$ cat config.mk
export PLATFORM = asap7
export DESIGN_NAME = regfile_wb_arbiter
export DESIGN_NICKNAME = d
export VERILOG_FILES = /design/src/rtl/regfile_wb_arbiter.sv
export SDC_FILE = /design/constraint.sdc
export NUM_CORES = 1
export LEC_CHECK = 0
export BUFFER_PORTS_ARGS = -buffer_cell BUFx2_ASAP7_75t_R
export CAP_MARGIN = 10
export CORE_ASPECT_RATIO = 0.5
export CORE_MARGIN = 1
export CORE_UTILIZATION = 51
export CORNER = BC
export CTS_BUF_LIST = BUFx4_ASAP7_75t_R BUFx8_ASAP7_75t_R
export DETAILED_ROUTE_END_ITERATION = 6
export GPL_ROUTABILITY_DRIVEN = 0
export GPL_TIMING_DRIVEN = 0
export PLACE_DENSITY = 0.84
export SETUP_SLACK_MARGIN = 5.0
export SLEW_MARGIN = 20
export SYNTH_ARGS = -nofsm -noshare
export SYNTH_HDL_FRONTEND = slang
export SYNTH_SLANG_ARGS = --single-unit
$ cat constraint.sdc
# times in ps, capacitances in fF
create_clock -name clock -period 290 [get_ports clock]
set_input_delay 72.5 -clock clock [delete_from_list [all_inputs] [get_ports clock]]
set_output_delay 72.5 -clock clock [all_outputs]
set_load 1 [all_outputs]
$ cat src/rtl/regfile_wb_arbiter.sv
// Round-robin arbiter sharing the register file write port between the
// ALU writeback path and the memory load path. Writes to r0 are absorbed
// without taking the port; a saturating counter tracks contended cycles.
module regfile_wb_arbiter #(
    parameter int DATA_W = 32,
    parameter int ADDR_W = 3,
    parameter int CNT_W  = 16
) (
    input  logic              clock,
    input  logic              reset,
    input  logic              hold,
    input  logic              alu_valid,
    output logic              alu_ready,
    input  logic [ADDR_W-1:0] alu_reg,
    input  logic [DATA_W-1:0] alu_data,
    input  logic              mem_valid,
    output logic              mem_ready,
    input  logic [ADDR_W-1:0] mem_reg,
    input  logic [DATA_W-1:0] mem_data,
    output logic              rf_we,
    output logic [ADDR_W-1:0] rf_write_reg,
    output logic [DATA_W-1:0] rf_write_data,
    output logic              rf_src,
    output logic [CNT_W-1:0]  contention_cnt
);

    localparam logic SRC_ALU = 1'b0;
    localparam logic SRC_MEM = 1'b1;

    logic last_grant;
    logic alu_comp;
    logic mem_comp;
    logic alu_zero;
    logic mem_zero;
    logic grant_alu;
    logic grant_mem;
    logic contend;

    // Classify requests and pick at most one competing winner; r0 writes are
    // acknowledged unconditionally since they never reach the register file.
    always_comb begin
        alu_comp  = alu_valid && (alu_reg != '0);
        mem_comp  = mem_valid && (mem_reg != '0);
        alu_zero  = alu_valid && (alu_reg == '0);
        mem_zero  = mem_valid && (mem_reg == '0);
        contend   = !hold && alu_comp && mem_comp;
        grant_alu = !hold && alu_comp && (!mem_comp || (last_grant == SRC_MEM));
        grant_mem = !hold && mem_comp && (!alu_comp || (last_grant == SRC_ALU));
        alu_ready = alu_zero || grant_alu;
        mem_ready = mem_zero || grant_mem;
    end

    // Round-robin pointer; reset to MEM so the ALU wins the first tie.
    always_ff @(posedge clock or posedge reset) begin
        if (reset) begin
            last_grant <= SRC_MEM;
        end else if (grant_alu) begin
            last_grant <= SRC_ALU;
        end else if (grant_mem) begin
            last_grant <= SRC_MEM;
        end
    end

    // Registered write port; address/data/source hold when idle.
    always_ff @(posedge clock or posedge reset) begin
        if (reset) begin
            rf_we         <= 1'b0;
            rf_write_reg  <= '0;
            rf_write_data <= '0;
            rf_src        <= SRC_ALU;
        end else if (grant_alu || grant_mem) begin
            rf_we         <= 1'b1;
            rf_write_reg  <= grant_mem ? mem_reg  : alu_reg;
            rf_write_data <= grant_mem ? mem_data : alu_data;
            rf_src        <= grant_mem;
        end else begin
            rf_we         <= 1'b0;
        end
    end

    // Saturating count of cycles in which both sources competed for the port.
    always_ff @(posedge clock or posedge reset) begin
        if (reset) begin
            contention_cnt <= '0;
        end else if (contend && (contention_cnt != '1)) begin
            contention_cnt <= contention_cnt + 1'b1;
        end
    end

endmodule

==> After elaboration in Yosys (flattened, before gate mapping) <==
Index checks and enable logic that the tools add are counted.
{ "word_totals": {"wordCells": 37, "out_inout_bits": 55, "in_bits": 75, "regBits": 54} }
{ "classes": {"eq_ne": 1, "reduce_logical": 23, "n_addsub": 1, "mux": 5, "bitwise": 1} }
{ "op_table": {"columns": ["op", "n"], "rows": [
  ["$mux 32", 1],
  ["$add 16x1->16 const B", 1],
  ["$ne 16x16->1 const B", 1],
  ["$logic_and 1x1->1", 10],
  ["$logic_not 3->1", 2],
  ["$reduce_bool 3->1", 2],
  ["$logic_or 1x1->1", 5],
  ["$logic_not 1->1", 3],
  ["$mux 1", 3],
  ["$mux 3", 1],
  ["$reduce_bool 2->1", 1],
  ["$not 1->1", 1]
]} }

==> Longest topological paths before layout <==
Gate-level depths: netlist of the first run.
{ "depth": {"ltp_word": 7, "depth_mapped": 7, "mapped_depth_nobuf": 6} }

==> Worst setup path after synthesis of the first run <==
Ideal clock, no wire load.
{ "synth_timing": {"path_type": "input to output", "from": "in mem_valid", "to": "out alu_ready", "t_arrival_ps": 199.0, "n_path_buf": 1, "cell_stages": 7, "required_time_ps": 217.5, "path_slack_ps": 18.5, "path_cell_list": "OA31x2 NAND2x1 OA21x2 INVx1 AND2x2 BUFx2 AO21x1"} }
{ "synth_via": {"elab_chain_cells": 5} }
{ "synth_lines": {"columns": ["item", "line", "rtl"], "rows": [
  ["start: declaration", "16", "input logic mem_valid,"],
  ["$logic_and 1x1->1", "43", "mem_comp = mem_valid && (mem_reg != '0);"],
  ["$logic_not 1->1", "47", "grant_alu = !hold && alu_comp && (!mem_comp || (last_grant == SRC_MEM));"],
  ["$logic_or 1x1->1", "47", null],
  ["$logic_and 1x1->1", "47", null],
  ["$logic_or 1x1->1", "49", "alu_ready = alu_zero || grant_alu;"],
  ["end: declaration", "13", "output logic alu_ready,"]
]} }
No other way between the ends.

==> Worst setup path after layout of the first run <==
{ "layout_timing": {"from": "in mem_reg[2]", "to": "out mem_ready"} }
{ "layout_via": {"elab_chain_cells": 5, "word_cells_on_any_way": 7, "cone_classes": "7 x reduce/logical"} }
{ "layout_lines": {"columns": ["item", "line", "rtl"], "rows": [
  ["start: declaration", "18", "input logic [ADDR_W-1:0] mem_reg,"],
  ["$reduce_bool 3->1", "43", null],
  ["$logic_and 1x1->1", "43", null],
  ["$logic_and 1x1->1 (2 in a row)", "48", "grant_mem = !hold && mem_comp && (!alu_comp || (last_grant == SRC_ALU));"],
  ["$logic_or 1x1->1 *", "50", "mem_ready = mem_zero || grant_mem;"],
  ["end: declaration", "17", "output logic mem_ready,"]
]} }
Every way passes the cells marked *; elsewhere a longest branch is shown, timed or not.

==> results of run 1 <==
[stage by stage]
step	hold slack, ps	worst slack [ps]	area (um2)	power, uW
floorplan	38.2	18.5	42.2	560
global placement	40.4	-20.6	52.8	667
detailed placement	40.9	-20.2	53.2	670
CTS	38.5	3.89	53.9	804
global route	37.2	6.31	54.1	830
finish	38.9	10.6	54.1	803
[how the worst min path moves through the flow]
stage,start,to,slack [ps],cells past startpoint
final,alu_data[15],rf_write_data[15]$_DFFE_PP0P_,39,2
after global routing,alu_data[8],rf_write_data[8]$_DFFE_PP0P_,37,2
after CTS,alu_data[15],rf_write_data[15]$_DFFE_PP0P_,39,2
after detailed placement,last_grant$_DFFE_PP1P_,last_grant$_DFFE_PP1P_,41,1
after global placement,last_grant$_DFFE_PP1P_,last_grant$_DFFE_PP1P_,40,1
after floorplan,last_grant$_DFFE_PP1P_,last_grant$_DFFE_PP1P_,38,1
[worst reg2reg max path, stage by stage (launching register included)]
cell and delay (ps):
DFFASRHQNx1_ASAP7_75t_R 52, OR5x1_ASAP7_75t_R 44, OR4x1_ASAP7_75t_R 36, OR4x2_ASAP7_75t_R 37, OR5x1_ASAP7_75t_R 38, XNOR2x1_ASAP7_75t_R 11
[area by class of cell]
class,count,share of cell area (%)
clock buffers,7,1.32
repair buffers,132,18.3
multi-input cells,139,29.2
well taps,44,2.37
tie cells,54,4.37
flip-flops and latches,54,37.8
inverters,61,4.96
plain buffers,12,1.70
[cells in the final DEF (no fill, tap or decap)]
| cell | Yosys | final |
|---|---|---|
| BUFx3_ASAP7_75t_R | 0 | 2 |
| XNOR2x1_ASAP7_75t_R | 2 | 2 |
| OAI21x1_ASAP7_75t_R | 1 | 1 |
| BUFx4_ASAP7_75t_R | 0 | 7 |
| OA31x2_ASAP7_75t_R | 2 | 2 |
| AO21x1_ASAP7_75t_R | 39 | 39 |
| AND3x1_ASAP7_75t_R | 5 | 5 |
| NOR2x2_ASAP7_75t_R | 0 | 1 |
| NOR2x1_ASAP7_75t_R | 2 | 1 |
| AND4x1_ASAP7_75t_R | 2 | 2 |
| XNOR2x2_ASAP7_75t_R | 11 | 11 |
| AND2x4_ASAP7_75t_R | 0 | 1 |
| BUFx4f_ASAP7_75t_R | 1 | 1 |
| INVx1_ASAP7_75t_R | 61 | 60 |
| DFFASRHQNx1_ASAP7_75t_R | 54 | 54 |
| NOR3x1_ASAP7_75t_R | 2 | 2 |
| TIEHIx1_ASAP7_75t_R | 1 | 54 |
| OR4x2_ASAP7_75t_R | 2 | 2 |
| OA22x2_ASAP7_75t_R | 11 | 11 |
| BUFx2_ASAP7_75t_R | 12 | 140 |
| INVx2_ASAP7_75t_R | 0 | 1 |
| NAND2x1_ASAP7_75t_R | 4 | 4 |
| OR3x4_ASAP7_75t_R | 2 | 2 |
| OR3x1_ASAP7_75t_R | 4 | 4 |
| AND2x2_ASAP7_75t_R | 15 | 14 |
| OR5x1_ASAP7_75t_R | 3 | 3 |
| AO22x1_ASAP7_75t_R | 24 | 24 |
| AOI21x1_ASAP7_75t_R | 2 | 2 |
| OR4x1_ASAP7_75t_R | 3 | 3 |
| OA21x2_ASAP7_75t_R | 2 | 2 |
| BUFx16f_ASAP7_75t_R | 0 | 1 |
| OR2x2_ASAP7_75t_R | 1 | 1 |
[logic make-up after synthesis]
kind of cell              count (synthesis)  synth area share [%]
DFF                                      54                  51.4
and+or+nand+nor                          45                  11.0
xor gates and xnor gates                 13                  5.31
other                                     1                 0.110
AOI/OAI and AO/OA                        81                  23.0
buffers and inverters                    74                  9.19
[power by group through the flow]
stage,Combinational [uW],Clock [uW],Sequential (uW)
after floorplan,200,0,360
after global placement,302,0,365
after detailed placement,306,0,364
after CTS,307,141,357
after global routing,322,148,360
final,308,139,356
[metal layers]
metal / up-vias / GRT usage (%) / share of wire, % / wire [um]
M7: - / 0 / 0 / 0
M6: 0 / 0 / 0 / 0
M5: 0 / 7.58 / 15 / 127
M4: 111 / 3.08 / 10 / 90
M3: 243 / 15.8 / 43 / 368
M2: 1642 / 17.7 / 32 / 278
M1: 1207 / - / - / -
[synthesized netlist by cell type (all sizes together), types with 3 or more instances]
| library cell | count |
|---|---|
| AO22 | 24 |
| AO21 | 39 |
| AND2 | 15 |
| NAND2 | 4 |
| INV | 61 |
| BUF | 13 |
| OA22 | 11 |
| AND3 | 5 |
| OR5 | 3 |
| OR3 | 6 |
| OR4 | 5 |
| XNOR2 | 13 |
| DFFASRHQN | 54 |
[repair_timing]
action                                  4_1_cts  5_1_grt
pin swaps                                     0        1
endpoints found under the setup margin        2        2
setup buffers                                 0        2
gates resized for setup                       1        1
==> summary by stage, run 1 <==
Worst setup path
The instance count on the critical path is 7. The family with the most delay on the worst path is buffers and inverters. The kind of critical path is input port to output port. Setup slack on the worst reg-to-reg path comes out at about 60 ps. In this run the critical register-to-register path is captured at contention_cnt[14]$_DFFE_PP0P_.

Measured in cells, the most critical reg-to-reg path has a length of 5. The number of buffers and inverters on the critical path is 3. The cell occurring most often along the worst timing path is BUFx2_ASAP7_75t_R. Along the worst path, the maximum fanout reaches 10.

STA classifies the critical path endpoint as an output port. The startpoint of the worst register-to-register path is contention_cnt[3]$_DFFE_PP0P_. The timing startpoint of the critical path is mem_reg[2]. The signal on the critical path passes through BUFx2 > OA31x2 > NAND2x1 > NOR2x2 > BUFx2 > AO21x1 > BUFx2. The worst setup path is launched from an input port.

The largest single stage delay on the critical path is about 28 ps. Data on the critical path is required at its endpoint by ~220 ps. The largest individual stage delay along the critical path comes from the cell BUFx2_ASAP7_75t_R. The data arrival time at the worst-slack endpoint is 207 ps. The worst setup path endpoint is mem_ready.

Pwr
The analysis attributes to net switching a power of between 200 and 300 uW. In this run switching power makes up between 30 and 40% of total power. The reported leakage power is 0.0254 uW. The part of the power in registers is between 40 and 50%. The internal power consumption is between 500 and 600 uW. The clock group share of total power is between 10% and 20%. Per report_power, the combinational group accounts for about two fifths of the total. IR analysis of the VDD net gives a maximum drop of a little under 6000 uV. The power density over cell area is roughly 15,000 nW/um2.

Clocking
The clock latency reported for the late side of the worst-skew pair is 44 ps. The H-tree was split into 2 levels. TritonCTS created 5 clock buffers. TritonCTS built the clock tree. The clock input transition at the sequential cells of the worst setup and hold paths is roughly 20 ps. The maximum root-to-sink buffer count is 2. The number of hold buffers added after CTS is 0.

The clock root buffer is BUFx4_ASAP7_75t_R. Counting every sink on the clock net gives 54.

Worst hold path
The class of the tightest hold or removal check is input port to flop.

STA
The worst pin sits at a relative slew slack of between 70% and 80%. The number of failing hold endpoints at the final stage is 0. The max-slew violation count came to 0.

The actual slew at the worst max-slew pin is about 96 ps. In the final timing run, aggregate negative setup slack is 0 ps. The final worst-path cycle share is a little over nine tenths.

The total setup violations reported at the end of the flow is 0. The top achievable clock speed is about 3.6 GHz. The final critical delay including setup and external delays is 279 ps.

Setup repair after global routing left no endpoint under its margin. The worst clock skew on the final layout is 2.89 ps.

Cells and area
The filler-free cell count of the finished design is just over 500. The flip-flop count of the largest register after layout is 32. The sequential cell area is approximately 20 um2. In the final design database the tool counted around 530 nets. Cells fill 73.3% of the core in the end. The post-route netlist has a little over two fifths of its cells at a drive strength greater than 1. The signed area change from the synthesized netlist to the final layout is 35.8%. The fill cell total of the finished layout is ~410. The multi-input gate area in the final layout is around 16 um2. The repair_antennas step left the layout with diodes totalling 0.

Die
The floorplan step defined a die boundary enclosing around 120 um2. The placement row count is 22. The core outline area is between 70 and 80 um2. The initial utilization of the core area, before any placement, comes to 54.0%.

Measured along the x axis, the die boundary spans approximately 14 um. 130 I/O pins were placed. The die height is 8.25 um.

Logic synthesis
Dividing the synthesized area by the synthesized cell count gives 0.149 um2. After technology mapping, the gate count stands at 268. After synthesis, the share of flip-flops with an asynchronous set or reset is between 90% and 100%. In this run the cell area of the synthesized design comes to around 40 um2. The fraction of post-synthesis cell area in the top cell type by area is around 50%. The biggest area contributor in the post-synthesis netlist is DFFASRHQNx1_ASAP7_75t_R. The distinct cell type count after synthesis is 26.

For this run, the number of Yosys warnings is 1. After synthesis the netlist holds a flip-flop and latch count of 54. By area the synthesized netlist is led by DFFASRHQNx1_ASAP7_75t_R (51%), AO21x1_ASAP7_75t_R (8.6%), AO22x1_ASAP7_75t_R (7.9%). For this run, the register share of the synthesized area comes to about half. Among all flip-flop cells after synthesis, the most frequent one is DFFASRHQNx1_ASAP7_75t_R.

Global routing
Global routing consumed, over all layers together, 8.82% of the routing resources. The via count of the first global-routing pass is about 3,000. Entering global routing, the biggest net connects 29 pins.

The first global-routing pass estimated 1350 um of wire. Summed over all layers, the global routing overflow is 0.

Drt
The vias after detailed routing is around 3,200. The post-detailed-route DRC marker count is 0. Dividing the detail-routed via count by the number of cells gives 6.37. Dividing the detail-routed wire length by the instance count gives around 1.7 um.

The detailed router finished its first iteration with 44 violations. The pre-antenna-repair detailed-routing pass consisted of 3 iterations. In this run the remaining antenna-violating nets after routing total 0. The routed wire length is 863 um.

Run status
The run finished with clean final reports.

Placed design
The cell count after placement is a little under 500. The half-perimeter wire length after detailed placement is 696 um. The number of port buffers is about 130.

Run
The count of maximum capacitance violations is 0.
Power figures use the tool's default switching activity.
==> run 2: changes to the inputs <==
==> constraint.sdc (replaced) <==
# times in ps, capacitances in fF
create_clock -name clock -period 290 [get_ports clock]
set_input_delay 43.5 -clock clock [delete_from_list [all_inputs] [get_ports clock]]
set_output_delay 43.5 -clock clock [all_outputs]
set_load 1 [all_outputs]
==> run 2 against run 1 <==
  * Flip-flop and latch count unchanged
  * Global-route usage barely moved
  * Power decreased by 0.22%
  * Clock skew shrank 0.19 ps
  * Combinational power is essentially flat
  * Via count fell by 0.19%
  * Utilization shrank 0.30 points
  * Non-clock buffer count decreased by 1
  * Critical path depth stayed put
  * Cell count shrank 0.20%
  * Clock power about the same
  * Largest power group unchanged
==> summary by stage, run 2 (synthesized netlist as in run 1, its figures left out) <==
Run
The count of maximum capacitance violations is 0.

Pwr
The power density over cell area is 14,900 nW/um2. IR analysis of the VDD net gives a maximum drop of between 5000 and 6000 uV. The design draws approximately 800 uW.

The reported leakage power is approximately 0.025 uW.

Worst setup path
The slowest stage cell on the critical path is DFFASRHQNx1_ASAP7_75t_R. The kind of critical path is flop to output port. The number of buffers and inverters on the critical path is 3.

The worst register-to-register path has a setup slack of around 59 ps. The maximum cell stage delay along the critical path is 49 ps. The startpoint type of the worst setup path is a flop. Data arrives at the worst endpoint at 220 ps.

The signal on the critical path passes through INVx1 > AND2x2 > OR2x2 > AND2x2 > BUFx2 > AO21x1 > BUFx2. The maximum fanout along the worst path is 10. Among cell families on the critical path, the largest total delay comes from simple AND/OR/NAND/NOR gates. The data required time at the worst endpoint is between 200 and 250 ps.

The worst setup path is captured at an output port.

STA
The actual slew at the worst max-slew pin is ~95 ps. The smallest clock period supported by the final layout is computed as roughly 260 ps. For the final routed database, the setup TNS stands at 0 ps. The worst clock skew on the final layout is 2.70 ps.

After layout, the worst path uses around nine tenths of the clock period. The post-route worst hold slack is 9.89 ps. Headroom to the max-slew limit came out at approximately 70%. The max-slew violation count is 0. The number of failing hold endpoints at the final stage is 0.

Setup repair after global routing left no endpoint under its margin. The total setup violations reported at the end of the flow is 0. The top achievable clock speed is around 3.8 GHz.

Clocking
The count of clock tree sinks is 54. The setup fix buffers added after clock tree synthesis is 0. The clock latency reported for the late side of the worst-skew pair is 44 ps. The number of hold buffers added after CTS is 0.

The clock input transition at the sequential cells of the worst setup and hold paths is slightly above 20 ps. The number of buffers added by the clock tree synthesis step is 5. The total of cells resized after clock tree synthesis is 0.

The H-tree generated during clock tree synthesis spans 2 levels. Counting along the longest clock path gives a buffer depth of 2. The root buffer cell chosen for the clock tree is BUFx4_ASAP7_75t_R. TritonCTS built the clock tree.

Drt
The average vias per placed instance is 6.37. The wire length on M2 is ~280 um. The detailed-router iteration count before antenna repair is 3. Summed over all nets, wire length on M3 after detailed routing comes to between 300 and 400 um. In this run the remaining antenna-violating nets after routing total 0. After detailed routing, the total wire length is 862 um.

The detailed router placed around 3,200 vias in this run. The wire length on M4 is roughly 88 um. The routed wire length per instance is approximately 1.7 um. The detailed router finished its first iteration with 46 violations. For this run, design rule violations remaining after detail routing come to 0.

Cells and area
In the layout the commonest cells are BUFx2_ASAP7_75t_R (141), INVx1_ASAP7_75t_R (60), DFFASRHQNx1_ASAP7_75t_R (54), TIEHIx1_ASAP7_75t_R (54), AO21x1_ASAP7_75t_R (39). The final-stage net count is about 530. Cells with a size suffix above 1 make up ~43% of the layout. The signed area change from the synthesized netlist to the final layout is 35.3%. The library cell used most frequently in the layout, excluding fill and tap cells, is BUFx2_ASAP7_75t_R.

The finished cells cover 53.9 um2. The flip-flop count of the largest register after layout is 32. The count of antenna diodes in the layout is 0.

The count of cells in the finished layout, fillers not included, comes to between 500 and 600.

Die
The region available for standard cell placement spans between 70 and 80 um2. The initial cell density of the core is 54.0%. The die height is 8.25 um. Row generation in the floorplan step produced 22 rows.

The floorplan step set the die width to around 14 um. The die covers roughly 120 um2. During I/O placement, the number of pins put on the boundary was 130.

Placed design
Detailed placement ended at an HPWL of 696 um. Input and output buffers added on the ports amount to between 100 and 150. Counting tap cells, the placed design contains a total of roughly 500 instances.

The total cell area at the placement stage is 53.2 um2.

Run status
The run finished with clean final reports.

Global routing
In the global route stage, overall resource usage came out at just under 9%. The first global-routing pass estimated between 1000 and 1500 um of wire. The via count of the first global-routing pass is between 3,000 and 4,000. The aggregate global routing overflow is 0. Entering global routing, the biggest net connects 29 pins.

Worst hold path
The class of the tightest hold or removal check is input port to flop.
run 2: changes by cell type in the layout (fill, tap and decap cells not counted), sizes merged:
cell,change
BUF,-1
run 2: cell type report:
type / count / area, um2
fillers: 414 / 19.9
inverters: 61 / 2.68
multi-input cells: 139 / 15.7
repair buffers: 130 / 9.72
clock buffers: 7 / 0.714
flip-flops and latches: 54 / 20.5
well taps: 44 / 1.28
plain buffers: 13 / 0.991
tie cells: 54 / 2.36
run 2: path summary, 6_finish.rpt:
check	from	cells past startpoint	endpoint
worst min register to register	last_grant$_DFFE_PP1P_	1	last_grant$_DFFE_PP1P_
worst max-delay path	last_grant$_DFFE_PP1P_	7	alu_ready
worst min-delay path	alu_data[15]	2	rf_write_data[15]$_DFFE_PP0P_
worst max register to register	contention_cnt[3]$_DFFE_PP0P_	5	contention_cnt[14]$_DFFE_PP0P_
max in group asynchronous	reset	3	last_grant$_DFFE_PP1P_
min in group asynchronous	reset	2	rf_write_data[27]$_DFFE_PP0P_
run 2: stage by stage:
stage | setup WS, ps | util, %
2_1_floorplan | 71.9 | -
3_3_place_gp | 37.4 | 71.6
3_5_place_dp | 37.8 | 72.1
4_1_cts | 27.3 | 73.0
5_1_grt | 20.8 | 73.0
6_report | 26.7 | 73.0
run 2: per-layer routing:
metal | GRT usage [%] | part of all wire (%) | vias to the layer above
M7 | 0 | 0 | -
M6 | 0 | 0 | 0
M4 | 3.08 | 10 | 111
M2 | 17.7 | 32 | 1637
M3 | 16.0 | 43 | 244
M1 | - | - | 1205
M5 | 7.58 | 15 | 0
run 2: report_power, final:
part / switching, uW / internal [uW] / total [uW]
Sequential: 34.8 / 322 / 356
Combinational: 135 / 171 / 306
Clock: 81.0 / 58.0 / 139
Total: 251 / 551 / 801
==> run 3: changes to the inputs <==
==> constraint.sdc (replaced) <==
# times in ps, capacitances in fF
create_clock -name clock -period 290 [get_ports clock]
set_input_delay 14.5 -clock clock [delete_from_list [all_inputs] [get_ports clock]]
set_output_delay 14.5 -clock clock [all_outputs]
set_load 1 [all_outputs]
==> run 3 against run 2 <==
  * Utilization is 9.5 points higher
  * Sequential share of layout area is 4.4 points lower
  * Combinational power is 19% higher
  * Via count is 17% higher
  * Register-to-register slack hardly changed
  * Die area stayed put
  * Critical endpoint unchanged
  * Global-route usage is 1.9 points higher
==> summary by stage, run 3 (synthesized netlist as in run 1, its figures left out) <==
STA
The number of failing hold endpoints at the final stage was 0. The final worst-path cycle share is approximately four fifths. The total setup violations reported at the end of the flow is 0.

The max-slew violation count came to 0. At the pin with the least slew margin, the transition time is approximately 100 ps. Setup repair after global routing left no endpoint under its margin. The worst path needs around 240 ps of the cycle, external delays included. Derived from the worst setup path, the maximum achievable clock frequency is 4.21 GHz. Between clock sinks in the finished design, the worst skew comes to around 3.0 ps. The worst slew margin relative to its limit is 69.4%. The total negative slack for setup checks is 0 ps.

Clocking
The setup fix buffers added after clock tree synthesis is 0. The clock input transition at the sequential cells of the worst setup and hold paths is approximately 21 ps. After clock tree synthesis, the repair step resized 0 gates.

The clock tree from TritonCTS is done. CTS saw 54 sinks. The clock root buffer is BUFx4_ASAP7_75t_R. Clock tree synthesis inserted a total of 5 buffers. The later pin in the worst-skew pair is clocked with a latency of 44 ps. The maximum root-to-sink buffer count is 2. The clock tree synthesis step divided the H-tree into 2 levels.

Worst setup path
The family with the most delay on the worst path is simple AND/OR/NAND/NOR gates. The kind of capture point of the worst setup path is an output port. The kind of critical path is flop to output port. The startpoint type of the worst setup path is a flop. On the critical path, the stage with the largest delay is an instance of DFFASRHQNx1_ASAP7_75t_R. The number of buffers and inverters on the critical path is 3.

Of all nets on the critical path, the largest fanout is 10. At the worst endpoint, the arrival time is around 220 ps. The maximum cell stage delay along the critical path is between 40 and 50 ps. The data required time at the worst endpoint is around 280 ps. The critical path goes through INVx1 > AND2x2 > OR2x2 > AND2x2 > BUFx2 > AO21x1 > BUFx2.

Die
The floorplan has 22 rows. The floorplan step defined a die boundary enclosing around 120 um2. The die boundary width is around 14 um. The count of pins on the block boundary is between 100 and 150. The region available for standard cell placement spans 73.8 um2. The die height is between 8 and 9 um. The initial utilization of the core area, before any placement, comes to a little over half.

Cells and area
Relative to the synthesized area, the layout overhead comes to 52.9%. The library cell used most frequently in the layout, excluding fill and tap cells, is BUFx2_ASAP7_75t_R. In the layout the commonest cells are BUFx2_ASAP7_75t_R (237), INVx1_ASAP7_75t_R (60), DFFASRHQNx1_ASAP7_75t_R (54), TIEHIx1_ASAP7_75t_R (54), AO21x1_ASAP7_75t_R (39). Summing all multi-input logic gate instances after layout gives ~16 um2. The count of antenna diodes in the layout is 0. For this run, the post-layout net count is 629. Cells fill roughly 83% of the core in the end. The flip-flop count of the largest register after layout is 32. The proportion of layout cells with a drive suffix above 1 is 52.9%. After filler insertion, the fill cell instance count of the layout stands at 326. The sequential cells in the finished layout cover a total of 20.5 um2.

Drt
In the detailed route, the total length drawn on M3 is ~500 um. The final layout contains routed wiring with a total length of 1040 um. The detailed router's first-iteration violation count is 69. The count of nets left with antenna violations once routing finished came out at 0. The wire length on M4 is 100 um. The routed wire length per instance is 1.73 um.

The detailed-router iteration count before antenna repair is 3. The average vias per placed instance is 6.24. After detailed routing, the wire length on M2 is ~310 um. Across all layers, the routed design uses about 3,700 vias.

After detailed routing, the number of remaining DRC violations is 0.

Pwr
The reported leakage power is about 0.03 uW. Summing internal, switching and leakage power gives 861 uW. In this run the power density over the cells is 14,100 nW/um2. IR analysis of the VDD net gives a maximum drop of approximately 6300 uV.

Placed design
The half-perimeter wire length after detailed placement is around 700 um. The number of port buffers is 129.

Worst hold path
The class of the tightest hold or removal check is input port to flop.

Global routing
The via count of the first global-routing pass is around 3,700. The pin count of the biggest net entering global routing is 29. The total global-route track usage is 10.7%. The aggregate global routing overflow is 0. The global-route wire length before repair is between 1500 and 2000 um.

Run status
The run finished with clean final reports.

Run
The tool flagged a number of max-cap violations equal to 0.
==> run 3: cell types whose count changed in the layout (fill, tap and decap cells not counted) <==
cell,previous run,this run
BUFx2_ASAP7_75t_R,141,237
==> run 3: final timing paths <==
kind	start	to	slack [ps]	depth (start not counted)
worst max-delay path	last_grant$_DFFE_PP1P_	alu_ready	52	7
worst min-delay path	mem_data[17]	rf_write_data[17]$_DFFE_PP0P_	4	4
worst max register to register	contention_cnt[3]$_DFFE_PP0P_	contention_cnt[14]$_DFFE_PP0P_	59	5
worst min register to register	contention_cnt[7]$_DFFE_PP0P_	contention_cnt[7]$_DFFE_PP0P_	43	1
max in group asynchronous	reset	last_grant$_DFFE_PP1P_	206	5
min in group asynchronous	reset	contention_cnt[2]$_DFFE_PP0P_	12	4
==> run 3: stage by stage <==
stage                     worst slack [ps]  hold slack [ps]  instances  cell area [um2]
final                                 52.3             3.86        598             60.9
after global routing                  47.1             2.19        598             60.9
after CTS                             56.3             3.43        598             60.9
after detailed placement              61.9             29.4        495             53.2
after global placement                62.4             29.3        494             52.8
after floorplan                       71.9             17.4        321             42.2
==> run 3: routing by layer <==
metal / up-vias / part of all wire, % / global-route usage, %
M1: 1397 / - / -
M2: 1947 / 30 / 20.6
M3: 275 / 49 / 22.2
M4: 113 / 9.7 / 3.04
M5: 0 / 11 / 7.11
M6: 0 / 0 / 0
M7: - / 0 / 0
==> run 3: what timing repair did <==
item,in CTS,in global routing
setup endpoints to repair,0,0
endpoints found under the hold margin,62,0
hold buffers,96,0
==> run 3: final cells by class <==
class	count	area share, %
clock buffer	7	1.17
buffer	13	1.63
inverter	61	4.41
sequential	54	33.6
timing repair buffer	226	27.5
tie	54	3.88
tap	44	2.11
multi-input combinational	139	25.7
==> run 3: worst reg2reg max path: stages (launching register included) <==
cell,delay [ps]
DFFASRHQNx1_ASAP7_75t_R,52
OR5x1_ASAP7_75t_R,44
OR4x1_ASAP7_75t_R,37
OR4x2_ASAP7_75t_R,37
OR5x1_ASAP7_75t_R,38
XNOR2x1_ASAP7_75t_R,11
==> run 3: power by group <==
group,switching [uW],leakage [uW],internal (uW)
registers,35.5,0.00644,322
clock network,82.2,0.000533,58.0
logic,152,0.0224,211
total,270,0.0294,591
